$ cat config.mk
export PLATFORM = asap7
export DESIGN_NAME = color_scan_sequencer
export DESIGN_NICKNAME = d
export VERILOG_FILES = /design/src/rtl/rbot_pkg.sv /design/src/rtl/rgb_averager.sv /design/src/rtl/color_scan_sequencer.sv
export SDC_FILE = /design/constraint.sdc
export NUM_CORES = 1
export LEC_CHECK = 0
export ABC_CLOCK_PERIOD_IN_PS = 400
export BUFFER_PORTS_ARGS = -buffer_cell BUFx4_ASAP7_75t_R
export CORE_ASPECT_RATIO = 1.4
export CORE_MARGIN = 2.5
export CORE_UTILIZATION = 40
export CORNER = TC
export DETAILED_ROUTE_END_ITERATION = 10
export GPL_ROUTABILITY_DRIVEN = 0
export PLACE_DENSITY_LB_ADDON = 0.3
export SYNTH_ARGS = -nofsm -noshare
export SYNTH_HDL_FRONTEND = slang
export SYNTH_SLANG_ARGS = --single-unit
export TNS_END_PERCENT = 100
$ cat constraint.sdc
# times in ps, capacitances in fF
create_clock -name clock -period 400 [get_ports clock]
set_clock_uncertainty 20 [all_clocks]
set_input_delay 20 -clock clock [delete_from_list [all_inputs] [get_ports clock]]
set_output_delay 20 -clock clock [all_outputs]
set_load 1 [all_outputs]
$ cat src/rtl/rbot_pkg.sv
// ============================================================================
// Module   : rbot_pkg
// Purpose  : Shared colour codes, cube geometry and scan-sequencer states.
// Revision : 1.0
// ============================================================================
`default_nettype none

package rbot_pkg;

  localparam int NUM_FACELETS  = 54;
  localparam int FACELET_IDX_W = 6;

  localparam logic [2:0] COLOR_W   = 3'd0;
  localparam logic [2:0] COLOR_O   = 3'd1;
  localparam logic [2:0] COLOR_G   = 3'd2;
  localparam logic [2:0] COLOR_R   = 3'd3;
  localparam logic [2:0] COLOR_B   = 3'd4;
  localparam logic [2:0] COLOR_Y   = 3'd5;
  localparam logic [2:0] COLOR_MAX = 3'd5;

  typedef enum logic [2:0] {
    S_IDLE     = 3'd0,
    S_MOVE     = 3'd1,
    S_SETTLE   = 3'd2,
    S_SAMPLE   = 3'd3,
    S_CLASSIFY = 3'd4,
    S_WRITE    = 3'd5,
    S_DONE     = 3'd6
  } scan_state_t;

endpackage

`default_nettype wire

$ cat src/rtl/rgb_averager.sv
// ============================================================================
// Module   : rgb_averager
// Purpose  : Accumulates 2^SAMPLES_LOG2 RGB samples and latches the average.
// Revision : 1.0
// ============================================================================
`default_nettype none

module rgb_averager #(
  parameter int SAMPLES_LOG2 = 2
) (
  input  logic       clock,
  input  logic       reset_n,
  input  logic       clear,
  input  logic       enable,
  input  logic [7:0] red_in,
  input  logic [7:0] green_in,
  input  logic [7:0] blue_in,
  output logic [7:0] avg_red,
  output logic [7:0] avg_green,
  output logic [7:0] avg_blue,
  output logic       full
);

  localparam int ACC_W = 8 + SAMPLES_LOG2;

  logic [ACC_W-1:0]        acc_red;
  logic [ACC_W-1:0]        acc_green;
  logic [ACC_W-1:0]        acc_blue;
  logic [SAMPLES_LOG2-1:0] count;

  logic [ACC_W-1:0] sum_red;
  logic [ACC_W-1:0] sum_green;
  logic [ACC_W-1:0] sum_blue;

  assign sum_red   = acc_red   + ACC_W'(red_in);
  assign sum_green = acc_green + ACC_W'(green_in);
  assign sum_blue  = acc_blue  + ACC_W'(blue_in);

  // High while the sample completing the set is being accumulated.
  assign full = enable && (count == '1);

  always_ff @(posedge clock or negedge reset_n) begin
    if (!reset_n) begin
      acc_red   <= '0;
      acc_green <= '0;
      acc_blue  <= '0;
      count     <= '0;
      avg_red   <= '0;
      avg_green <= '0;
      avg_blue  <= '0;
    end else if (clear) begin
      acc_red   <= '0;
      acc_green <= '0;
      acc_blue  <= '0;
      count     <= '0;
    end else if (enable) begin
      acc_red   <= sum_red;
      acc_green <= sum_green;
      acc_blue  <= sum_blue;
      count     <= count + SAMPLES_LOG2'(1);
      if (full) begin
        avg_red   <= sum_red[ACC_W-1:SAMPLES_LOG2];
        avg_green <= sum_green[ACC_W-1:SAMPLES_LOG2];
        avg_blue  <= sum_blue[ACC_W-1:SAMPLES_LOG2];
      end
    end
  end

endmodule

`default_nettype wire

$ cat src/rtl/color_scan_sequencer.sv
// ============================================================================
// Module   : color_scan_sequencer
// Purpose  : Steps the sensor arm over every facelet, averages RGB samples,
//            and stores the classified colour code per facelet.
// Revision : 1.0
// ============================================================================
`default_nettype none

module color_scan_sequencer #(
  parameter int NUM_FACELETS  = rbot_pkg::NUM_FACELETS,
  parameter int SAMPLES_LOG2  = 2,
  parameter int SETTLE_CYCLES = 100000,
  parameter int CLASSIFY_LAT  = 1
) (
  input  logic                              clock,
  input  logic                              reset_n,
  input  logic                              start,
  input  logic                              abort,
  output logic                              move_req,
  output logic [rbot_pkg::FACELET_IDX_W-1:0] move_index,
  input  logic                              move_ack,
  input  logic                              sample_valid,
  input  logic [7:0]                        red_in,
  input  logic [7:0]                        green_in,
  input  logic [7:0]                        blue_in,
  output logic [7:0]                        avg_red,
  output logic [7:0]                        avg_green,
  output logic [7:0]                        avg_blue,
  input  logic [2:0]                        color_in,
  output logic                              wr_en,
  output logic [rbot_pkg::FACELET_IDX_W-1:0] wr_addr,
  output logic [2:0]                        wr_color,
  output logic                              busy,
  output logic                              done,
  output logic                              bad_color
);

  import rbot_pkg::*;

  localparam int IDX_W   = FACELET_IDX_W;
  localparam int CNT_MAX = (SETTLE_CYCLES > CLASSIFY_LAT) ? SETTLE_CYCLES : CLASSIFY_LAT;
  localparam int CNT_W   = $clog2(CNT_MAX + 1);

  localparam logic [IDX_W-1:0] LAST_IDX      = IDX_W'(NUM_FACELETS - 1);
  localparam logic [CNT_W-1:0] SETTLE_LAST   = CNT_W'(SETTLE_CYCLES - 1);
  localparam logic [CNT_W-1:0] CLASSIFY_LAST = CNT_W'(CLASSIFY_LAT - 1);

  scan_state_t      state;
  logic [IDX_W-1:0] index;
  logic [CNT_W-1:0] wait_cnt;

  logic avg_clear;
  logic avg_enable;
  logic avg_full;

  assign move_index = index;

  // Abort wins over a coincident sample; accumulators restart on every
  // new scan and after each facelet write.
  assign avg_enable = (state == S_SAMPLE) && sample_valid && !abort;
  assign avg_clear  = abort || (state == S_WRITE) || ((state == S_IDLE) && start);

  rgb_averager #(
    .SAMPLES_LOG2 (SAMPLES_LOG2)
  ) u_averager (
    .clock     (clock),
    .reset_n   (reset_n),
    .clear     (avg_clear),
    .enable    (avg_enable),
    .red_in    (red_in),
    .green_in  (green_in),
    .blue_in   (blue_in),
    .avg_red   (avg_red),
    .avg_green (avg_green),
    .avg_blue  (avg_blue),
    .full      (avg_full)
  );

  always_ff @(posedge clock or negedge reset_n) begin
    if (!reset_n) begin
      state     <= S_IDLE;
      index     <= '0;
      wait_cnt  <= '0;
      move_req  <= 1'b0;
      wr_en     <= 1'b0;
      wr_addr   <= '0;
      wr_color  <= '0;
      busy      <= 1'b0;
      done      <= 1'b0;
      bad_color <= 1'b0;
    end else begin
      wr_en <= 1'b0;
      done  <= 1'b0;
      if (abort) begin
        state    <= S_IDLE;
        move_req <= 1'b0;
        busy     <= 1'b0;
      end else begin
        case (state)
          S_IDLE: begin
            if (start) begin
              state     <= S_MOVE;
              index     <= '0;
              wait_cnt  <= '0;
              move_req  <= 1'b1;
              busy      <= 1'b1;
              bad_color <= 1'b0;
            end
          end
          S_MOVE: begin
            if (move_ack) begin
              state    <= S_SETTLE;
              move_req <= 1'b0;
              wait_cnt <= '0;
            end
          end
          S_SETTLE: begin
            if (wait_cnt == SETTLE_LAST) begin
              state    <= S_SAMPLE;
              wait_cnt <= '0;
            end else begin
              wait_cnt <= wait_cnt + CNT_W'(1);
            end
          end
          S_SAMPLE: begin
            if (avg_full) begin
              state    <= S_CLASSIFY;
              wait_cnt <= '0;
            end
          end
          S_CLASSIFY: begin
            // color_in is captured on the edge closing the last CLASSIFY cycle.
            if (wait_cnt == CLASSIFY_LAST) begin
              state    <= S_WRITE;
              wr_en    <= 1'b1;
              wr_addr  <= index;
              wr_color <= color_in;
              if (color_in > COLOR_MAX) begin
                bad_color <= 1'b1;
              end
            end else begin
              wait_cnt <= wait_cnt + CNT_W'(1);
            end
          end
          S_WRITE: begin
            if (index == LAST_IDX) begin
              state <= S_DONE;
              done  <= 1'b1;
            end else begin
              state    <= S_MOVE;
              index    <= index + IDX_W'(1);
              move_req <= 1'b1;
            end
          end
          S_DONE: begin
            state <= S_IDLE;
            busy  <= 1'b0;
          end
          default: begin
            state    <= S_IDLE;
            move_req <= 1'b0;
            busy     <= 1'b0;
          end
        endcase
      end
    end
  end

endmodule

`default_nettype wire
======== Yosys cells after proc, flatten, opt, wreduce, memory -nomap -nowiden ========
Index checks and enable logic that the tools add are counted.
Widths: inputs -> output; s select.
word-level totals
  bits in registers ....................... 96
  input port bits ......................... 33
  output and inout port bits .............. 44
  word-level logic and storage cells ...... 115
operators by class
  add/sub/neg operators ................... 6
  $lt $le $gt $ge ......................... 1
  eq/ne operators ......................... 24
  multiplexer cells ....................... 42
  bitwise logic cells ..................... 2
  reductions and logical operators ........ 23
operator list
  kind                   number
  $mux 17                5
  $pmux 17 s5            1
  $mux 10                6
  $add 10x8->10          3
  $mux 3                 7
  $ne 3x3->1 const B     6
  $pmux 3 s6             1
  $add 17x1->17 const B  1
  $eq 17x17->1 const B   1
  $logic_not 17->1       1
  $mux 1                 14
  $ne 2x2->1 const B     7
  $mux 6                 2
  $pmux 6 s2             1
  $reduce_and 5->1       2
  $eq 3x3->1 const B     3
  $reduce_and 4->1       2
  $add 6x1->6 const B    1
  $eq 3x2->1 const B     2
  $eq 6x6->1 const B     1
  $reduce_and 3->1       2
  $reduce_and 6->1       1
  $reduce_bool 2->1      3
  $reduce_bool 5->1      1
  16 further kinds       24

======== Logic depth before layout (Yosys ltp) ========
Gate-level depths: netlist of run 1.
  depth after elaboration ................. 7
  gate-level depth with buffers ........... 10

======== Modules after synthesis ========
From an unflattened synthesis of run 1, not the netlist that was laid out.
second synthesis, totals
  cell total of the unflattened synthesis .. 685
  area, all modules ....................... 93.195 sq um
by module, submodules not included
  module                instances  cells an instance  area an instance (sq um)  seq. area each (sq um)
  rgb_averager          1          412                57.270                    21.228
  color_scan_sequencer  1          273                35.925                    15.163

======== Worst setup path after synthesis of run 1 ========
Ideal clock, no wire load.
  path type ............................... register to register
  from .................................... register u_averager.acc_red[0]
  to ...................................... register u_averager.avg_red[7]
  library setup time ...................... 19.1 ps
  arrival ................................. 319.8 ps
  data required time ...................... 360.9 ps
  path slack .............................. 41.1 ps
  stages on the path, launching flop included .. 11
  clock period less this slack ............ 358.9 ps
  cell sequence ........................... DFFASRHQNx1 INVx1 AND2x2 FAx1 INVx1 MAJx2 AO221x1 OA211x2 OA21x2 XNOR2x2 AO21x1
between the ends
  cells in the longest elaborated chain, start to end .. 1
RTL lines
  item                    RTL line            RTL
  from (decl)             rgb_averager.sv:26  logic [ACC_W-1:0] acc_red;
  from (signal assigned)  rgb_averager.sv:57  acc_red <= sum_red;
  $add 10x8->10           rgb_averager.sv:35  assign sum_red = acc_red + ACC_W'(red_in);
  to (signal assigned)    rgb_averager.sv:62  avg_red <= sum_red[ACC_W-1:SAMPLES_LOG2];
  to (decl)               rgb_averager.sv:18  output logic [7:0] avg_red,
Every way passes these cells.
A chain may end at the register's enable or synchronous reset.

======== Worst setup path after layout of run 1 ========
  from .................................... register u_averager.acc_green[0]
  to ...................................... register u_averager.acc_green[6]
between the ends
  cells in the longest elaborated chain, start to end .. 3
RTL lines
  item                    RTL line            RTL
  from (decl)             rgb_averager.sv:27  logic [ACC_W-1:0] acc_green;
  from (signal assigned)  rgb_averager.sv:58  acc_green <= sum_green;
  $add 10x8->10           rgb_averager.sv:36  assign sum_green = acc_green + ACC_W'(green_in);
  $mux 10                 rgb_averager.sv:56  end else if (enable) begin
  $mux 10                 rgb_averager.sv:51  end else if (clear) begin
Every way passes these cells. The select of a mux whose other input is x is not followed.

==> run metrics, run 1 <==
status=finished, final reports clean; setup violators final=0; multi-input logic area=47.4 um^2; CTS H-Tree Depth=3; Reg2Reg Depth=10; max-slew violations=0; Clock Pin Slew Worst Setup and Hold Paths=27 ps; Avg Synthesized Cell Area=0.140 um^2; global route overflow=0; routed len/inst=1.96 um; drt first pass iters=4; die height=22.7 um; Placed Area=105 um^2; CTS sink count=96; Via-to-Cell Ratio=6.63; Ports=77; Tmin final=372 ps; most frequent cells in the layout=DFFASRHQNx1 (96), TIEHIx1 (96), BUFx4 (85), INVx1 (79), AO21x1 (56); Leakage Power=93.6 nW; M2 Wirelength=723 um; CP startpoint=u_averager.acc_green[0]; DRT iter0 DRCs=100; post-route cell area=109 um^2; share of cells above drive strength 1=40.1%; Max Fclk=2.69 GHz; FP Rows=64; worst path cell trace=INVx1 -> AND2x2 -> FAx1 -> INVx1 -> MAJx2 -> AO221x1 -> AO21x1 -> AO21x1 -> XOR2x2 -> AND2x2; CP Class=reg2reg; CTS tree=done; Via Count=6,496; Peak VDD IR=1.71 mV; Max-slew headroom=31.7%; hold path depth=5; critical path data arrival time=403 ps; sum of negative setup slack=0 ps; DP Worst Slack=32.4 ps; Synth cell types=40; CP endpoint kind=flop; WHS Endpoint=state[2]; post-cts repair resize count=0; DRT Wirelength=1920 um; reg2reg end=u_averager.acc_green[6]; area of the mapped netlist=89.8 um^2; Area Growth Syn to Fin=21.3%; Slowest cell on crit path=DFFASRHQNx1; CP Launch Type=flop; Chip Width=17.7 um; CTS Buf Count=9; largest family of logic cells by synthesized area=simple AND/OR/NAND/NOR gates; post-synthesis sequential area ratio=40.5%; Worst Slack Setup Final=27.7 ps; I/O Buffers=76; critical path's largest stage delay=63 ps; die area=401 um^2; CP Max Fanout=3; starting density of the core=41.3%; crit share post-route=93.1%; PD cells=5330 mW/mm^2; Syn Inst Count=641; drt drc=0; Worst R2R Setup Slack=28 ps; ys flop type=DFFASRHQNx1; vias in the first global route=5,981; hold crit path type=in2reg; slew at the pin with the worst max-slew slack=218 ps; Reg-to-Reg Start=u_averager.acc_green[0]; Hold Startpoint=abort; Synth async-reset ratio=100%; post-DP HPWL=1450 um; sequential cell area=36.4 um^2; Core Util, Final=50.1%; YS warnings=1; Routed M4 length=160 um; number of synthesized register bits=96; worst-skew pair later-pin latency=67 ps; simple-gate share of the synthesized area=21.7%; unrepaired setup endpoints after global routing=false; ANT cells=0; CTS Buffer Depth=2; Core Region=217 um^2; root buffer cell=BUFx4; Final Hold Violating Endpoints=0; Routed Antenna Nets=0; area share of fa/ha/maj cells after synthesis=3.46%; # fillers=1,144; xor/xnor share of the synthesized area=8.97%; GRT Util Overall=5.76%; worst hold slack=3.03 ps; Compound-Gate Fraction of Synth Area=18.7%; first-pass GRT wire length=2980 um; largest net degree at the start of global routing=74; CP Data Required Time=431 ps; Layout Nets=887; max cap viols=0; routed wl M3=976 um
[power by group]
part | internal [mW] | switching (mW) | leakage, nW
registers | 0.191 | 0.0189 | 14.3
clock network | 0.0586 | 0.0915 | 1.63
logic | 0.103 | 0.118 | 77.6
total | 0.352 | 0.228 | 93.6
[stage by stage]
stage,power (mW),std cells
floorplan,0.386,736
global route,0.603,980
detailed placement,0.429,936
finish,0.580,980
CTS,0.583,977
global placement,0.429,936
[cells by family after synthesis]
family | Yosys count
other cells | 1
simple gates | 209
xor+xnor | 50
fa+ha+maj | 22
compound gates | 155
flops | 96
buf+inv | 108
[cell type report]
class	instances	share of cell area [%]
clock buffer	11	1.17
clock inverter	1	0.0670
inverter	83	3.46
multi-input combinational	436	43.6
sequential	96	33.4
tap	128	3.43
tie	96	3.86
timing repair buffer	129	11.0
[synth_stat cells, types with 3 or more instances]
library cell | count | area share, %
AND2x2 | 38 | 3.7
AND3x1 | 43 | 4.2
AND4x1 | 11 | 1.3
AO21x1 | 56 | 5.5
AO221x1 | 7 | 1.1
AO222x2 | 3 | 0.58
AO22x1 | 3 | 0.44
AOI21x1 | 12 | 1.6
BUFx2 | 16 | 1.3
BUFx3 | 6 | 0.58
BUFx6f | 3 | 0.49
DFFASRHQNx1 | 96 | 41
FAx1 | 3 | 0.68
INVx1 | 79 | 3.8
MAJx2 | 19 | 2.8
NAND2x1 | 23 | 2.2
NAND3x1 | 3 | 0.54
NOR2x1 | 18 | 1.8
OA211x2 | 24 | 3.1
OA21x2 | 33 | 3.8
OAI21x1 | 13 | 1.7
OR2x2 | 26 | 2.5
OR3x1 | 28 | 2.7
OR4x1 | 12 | 1.4
XNOR2x2 | 30 | 5.4
XOR2x2 | 18 | 3.2
[flip-flops by register name (all words and copies together), names as in the netlist, 2 cells and up]
register / flops
wr_color: 3
move_index: 6
u_averager.acc_green: 10
u_averager.avg_red: 8
wr_addr: 6
u_averager.avg_green: 8
u_averager.acc_blue: 10
wait_cnt: 17
u_averager.avg_blue: 8
state: 3
u_averager.count: 2
u_averager.acc_red: 10
[worst max path at each step]
stage	slack, ps	end	cells after the start
floorplan	41	u_averager.avg_red[7]	10
global placement	35	u_averager.avg_red[7]	10
detailed placement	32	u_averager.avg_red[7]	10
CTS	28	u_averager.acc_green[6]	10
global route	15	u_averager.acc_green[6]	10
finish	28	u_averager.acc_green[6]	10
[worst max-delay path: cells and delay by family (launching register included)]
family          cells  cell delay (ps)
compound gates      3              101
fa+ha+maj           2               64
flops               1               63
simple gates        2               45
xor+xnor            1               33
buf+inv             2               31
[what timing repair did]
| action | CTS | global route |
|---|---|---|
| hold endpoints to repair | 119 | 7 |
| setup buffers | 0 | 0 |
| hold buffers | 29 | 3 |
[routing by layer]
layer  share of wire [%]  vias to the layer above  GRT usage, %
M1                     -                     2488             -
M2                    38                     3692          12.1
M3                    51                      273          12.0
M4                   8.3                       43          2.12
M5                   3.0                        0          1.65
M6                     0                        0             0
M7                     0                        -             0
Power figures use the tool's default switching activity.
==> run 2: changes to the inputs <==
--- a/config.mk
+++ b/config.mk
@@ -13,7 +13,9 @@
 export CORNER = TC
 export DETAILED_ROUTE_END_ITERATION = 10
 export GPL_ROUTABILITY_DRIVEN = 0
+export GPL_TIMING_DRIVEN = 0
 export PLACE_DENSITY_LB_ADDON = 0.3
+export SLEW_MARGIN = 20
 export SYNTH_ARGS = -nofsm -noshare
 export SYNTH_HDL_FRONTEND = slang
 export SYNTH_SLANG_ARGS = --single-unit
==> run 2 against run 1 <==
  * Combinational power is 4% higher
  * Via count down 0.46%
  * Critical path depth stayed put
  * Total power is 4.7% higher
  * Count of clock-buffer cells in the layout did not move
  * Highest routed layer unchanged
==> run metrics, run 2 (synthesized netlist as in run 1, its figures left out) <==
status=finished, final reports clean; multi-input logic area=47.4 um^2; PD cells=5550 mW/mm^2; ANT cells=0; Core Util, Final=50.4%; sum of negative setup slack=0 ps; post-cts repair resize count=0; sequential cell area=36.4 um^2; worst-skew pair later-pin latency=69 ps; DRT Wirelength=1940 um; drt first pass iters=4; Core Region=217 um^2; Via Count=6,466; Reg2Reg Depth=10; Ports=77; Routed M4 length=179 um; CTS Buffer Depth=2; Routed Antenna Nets=0; Clock Pin Slew Worst Setup and Hold Paths=29 ps; Max-slew headroom=28.6%; CP Max Fanout=4; Tmin final=378 ps; Chip Width=17.7 um; largest net degree at the start of global routing=74; reg2reg end=u_averager.avg_green[7]; M2 Wirelength=719 um; vias in the first global route=6,006; Setup Fix Bufs, Post-CTS=0; Via-to-Cell Ratio=6.54; unrepaired setup endpoints after global routing=false; slew at the pin with the worst max-slew slack=228 ps; Peak VDD IR=1.91 mV; die height=22.7 um; post-DP HPWL=1480 um; drt drc=0; Max Fclk=2.65 GHz; Worst Slack Setup Final=22.3 ps; Top reg by flops=wait_cnt; DRT iter0 DRCs=122; global route overflow=0; end point of the critical path=u_averager.avg_green[7]; most frequent cells in the layout=DFFASRHQNx1 (96), TIEHIx1 (96), BUFx4 (84), INVx1 (79), AO21x1 (56); critical path data arrival time=411 ps; CTS tree=done; starting density of the core=41.3%; Non-Filler Instances=988; # fillers=1,217; CTS Buf Count=9; CTS H-Tree Depth=3; crit share post-route=94.4%; I/O Buffers=75; CP endpoint kind=flop; CP startpoint=u_averager.acc_green[0]; CP Class=reg2reg; Layout Nets=891; root buffer cell=BUFx4; CP Launch Type=flop; hold crit path type=in2async; post-route cell area=109 um^2; Area Growth Syn to Fin=22.0%; routed len/inst=1.97 um; first-pass GRT wire length=3060 um; setup violators final=0; Worst R2R Setup Slack=22 ps; Design Power=608 uW; CTS sink count=96; max cap viols=0; Reg-to-Reg Start=u_averager.acc_green[0]; Cells after DPL=939; Placed Area=105 um^2; Final Hold Violating Endpoints=0; GRT Util Overall=5.95%; max-slew violations=0; Leakage Power=93.8 nW; CP Data Required Time=433 ps; number of flip-flops in the largest register=17; worst hold slack=3.22 ps; cts-stage hold buffer count=32; share of cells above drive strength 1=40.7%; routed wl M3=981 um; die area=401 um^2; FP Rows=64; DP Worst Slack=26.1 ps
==> run 2: cell count changes in the layout (fill, tap and decap cells not counted), sizes merged <==
cell,previous run,this run
BUF,140,144
INV,84,88
==> run 2: final cells by class <==
class / instances / area share [%]
buffer: 25 / 1.94
clock buffer: 11 / 1.21
clock inverter: 5 / 0.413
inverter: 83 / 3.44
multi-input combinational: 436 / 43.3
sequential: 96 / 33.2
tap: 128 / 3.41
tie: 96 / 3.83
timing repair buffer: 108 / 9.19
==> run 2: critical path, cell delays in order, from the launching register on <==
cell,delay [ps]
DFFASRHQNx1,65
INVx1,14
AND2x2,26
FAx1,30
INVx1,18
MAJx2,34
AO221x1,41
AO31x2,24
OA211x2,39
XNOR2x2,32
AO21x1,18
==> run 2: how the worst min path moves through the flow <==
stage | startpoint | endpoint | slack, ps | cells after the start
2_1_floorplan | reset_n | bad_color | -21 | 0
3_3_place_gp | abort | state[2] | 22 | 2
3_5_place_dp | abort | state[2] | 22 | 2
4_1_cts | red_in[1] | u_averager.acc_red[1] | 0.4 | 4
5_1_grt | reset_n | u_averager.acc_green[9] | 2 | 4
6_report | reset_n | u_averager.acc_green[9] | 3 | 4
==> run 2: report_power, final <==
part	internal, mW	switching, mW	leakage [nW]
Sequential	0.190	0.0164	14.3
Combinational	0.106	0.123	77.3
Clock	0.0683	0.104	2.23
Total	0.365	0.243	93.8
==> run 2: routing by layer <==
metal | global-route usage (%) | share of wire [%] | up-vias
M1 | - | - | 2498
M2 | 12.4 | 37 | 3657
M3 | 12.3 | 51 | 268
M4 | 2.44 | 9.2 | 43
M5 | 1.72 | 3.1 | 0
M6 | 0 | 0 | 0
M7 | 0 | 0 | -
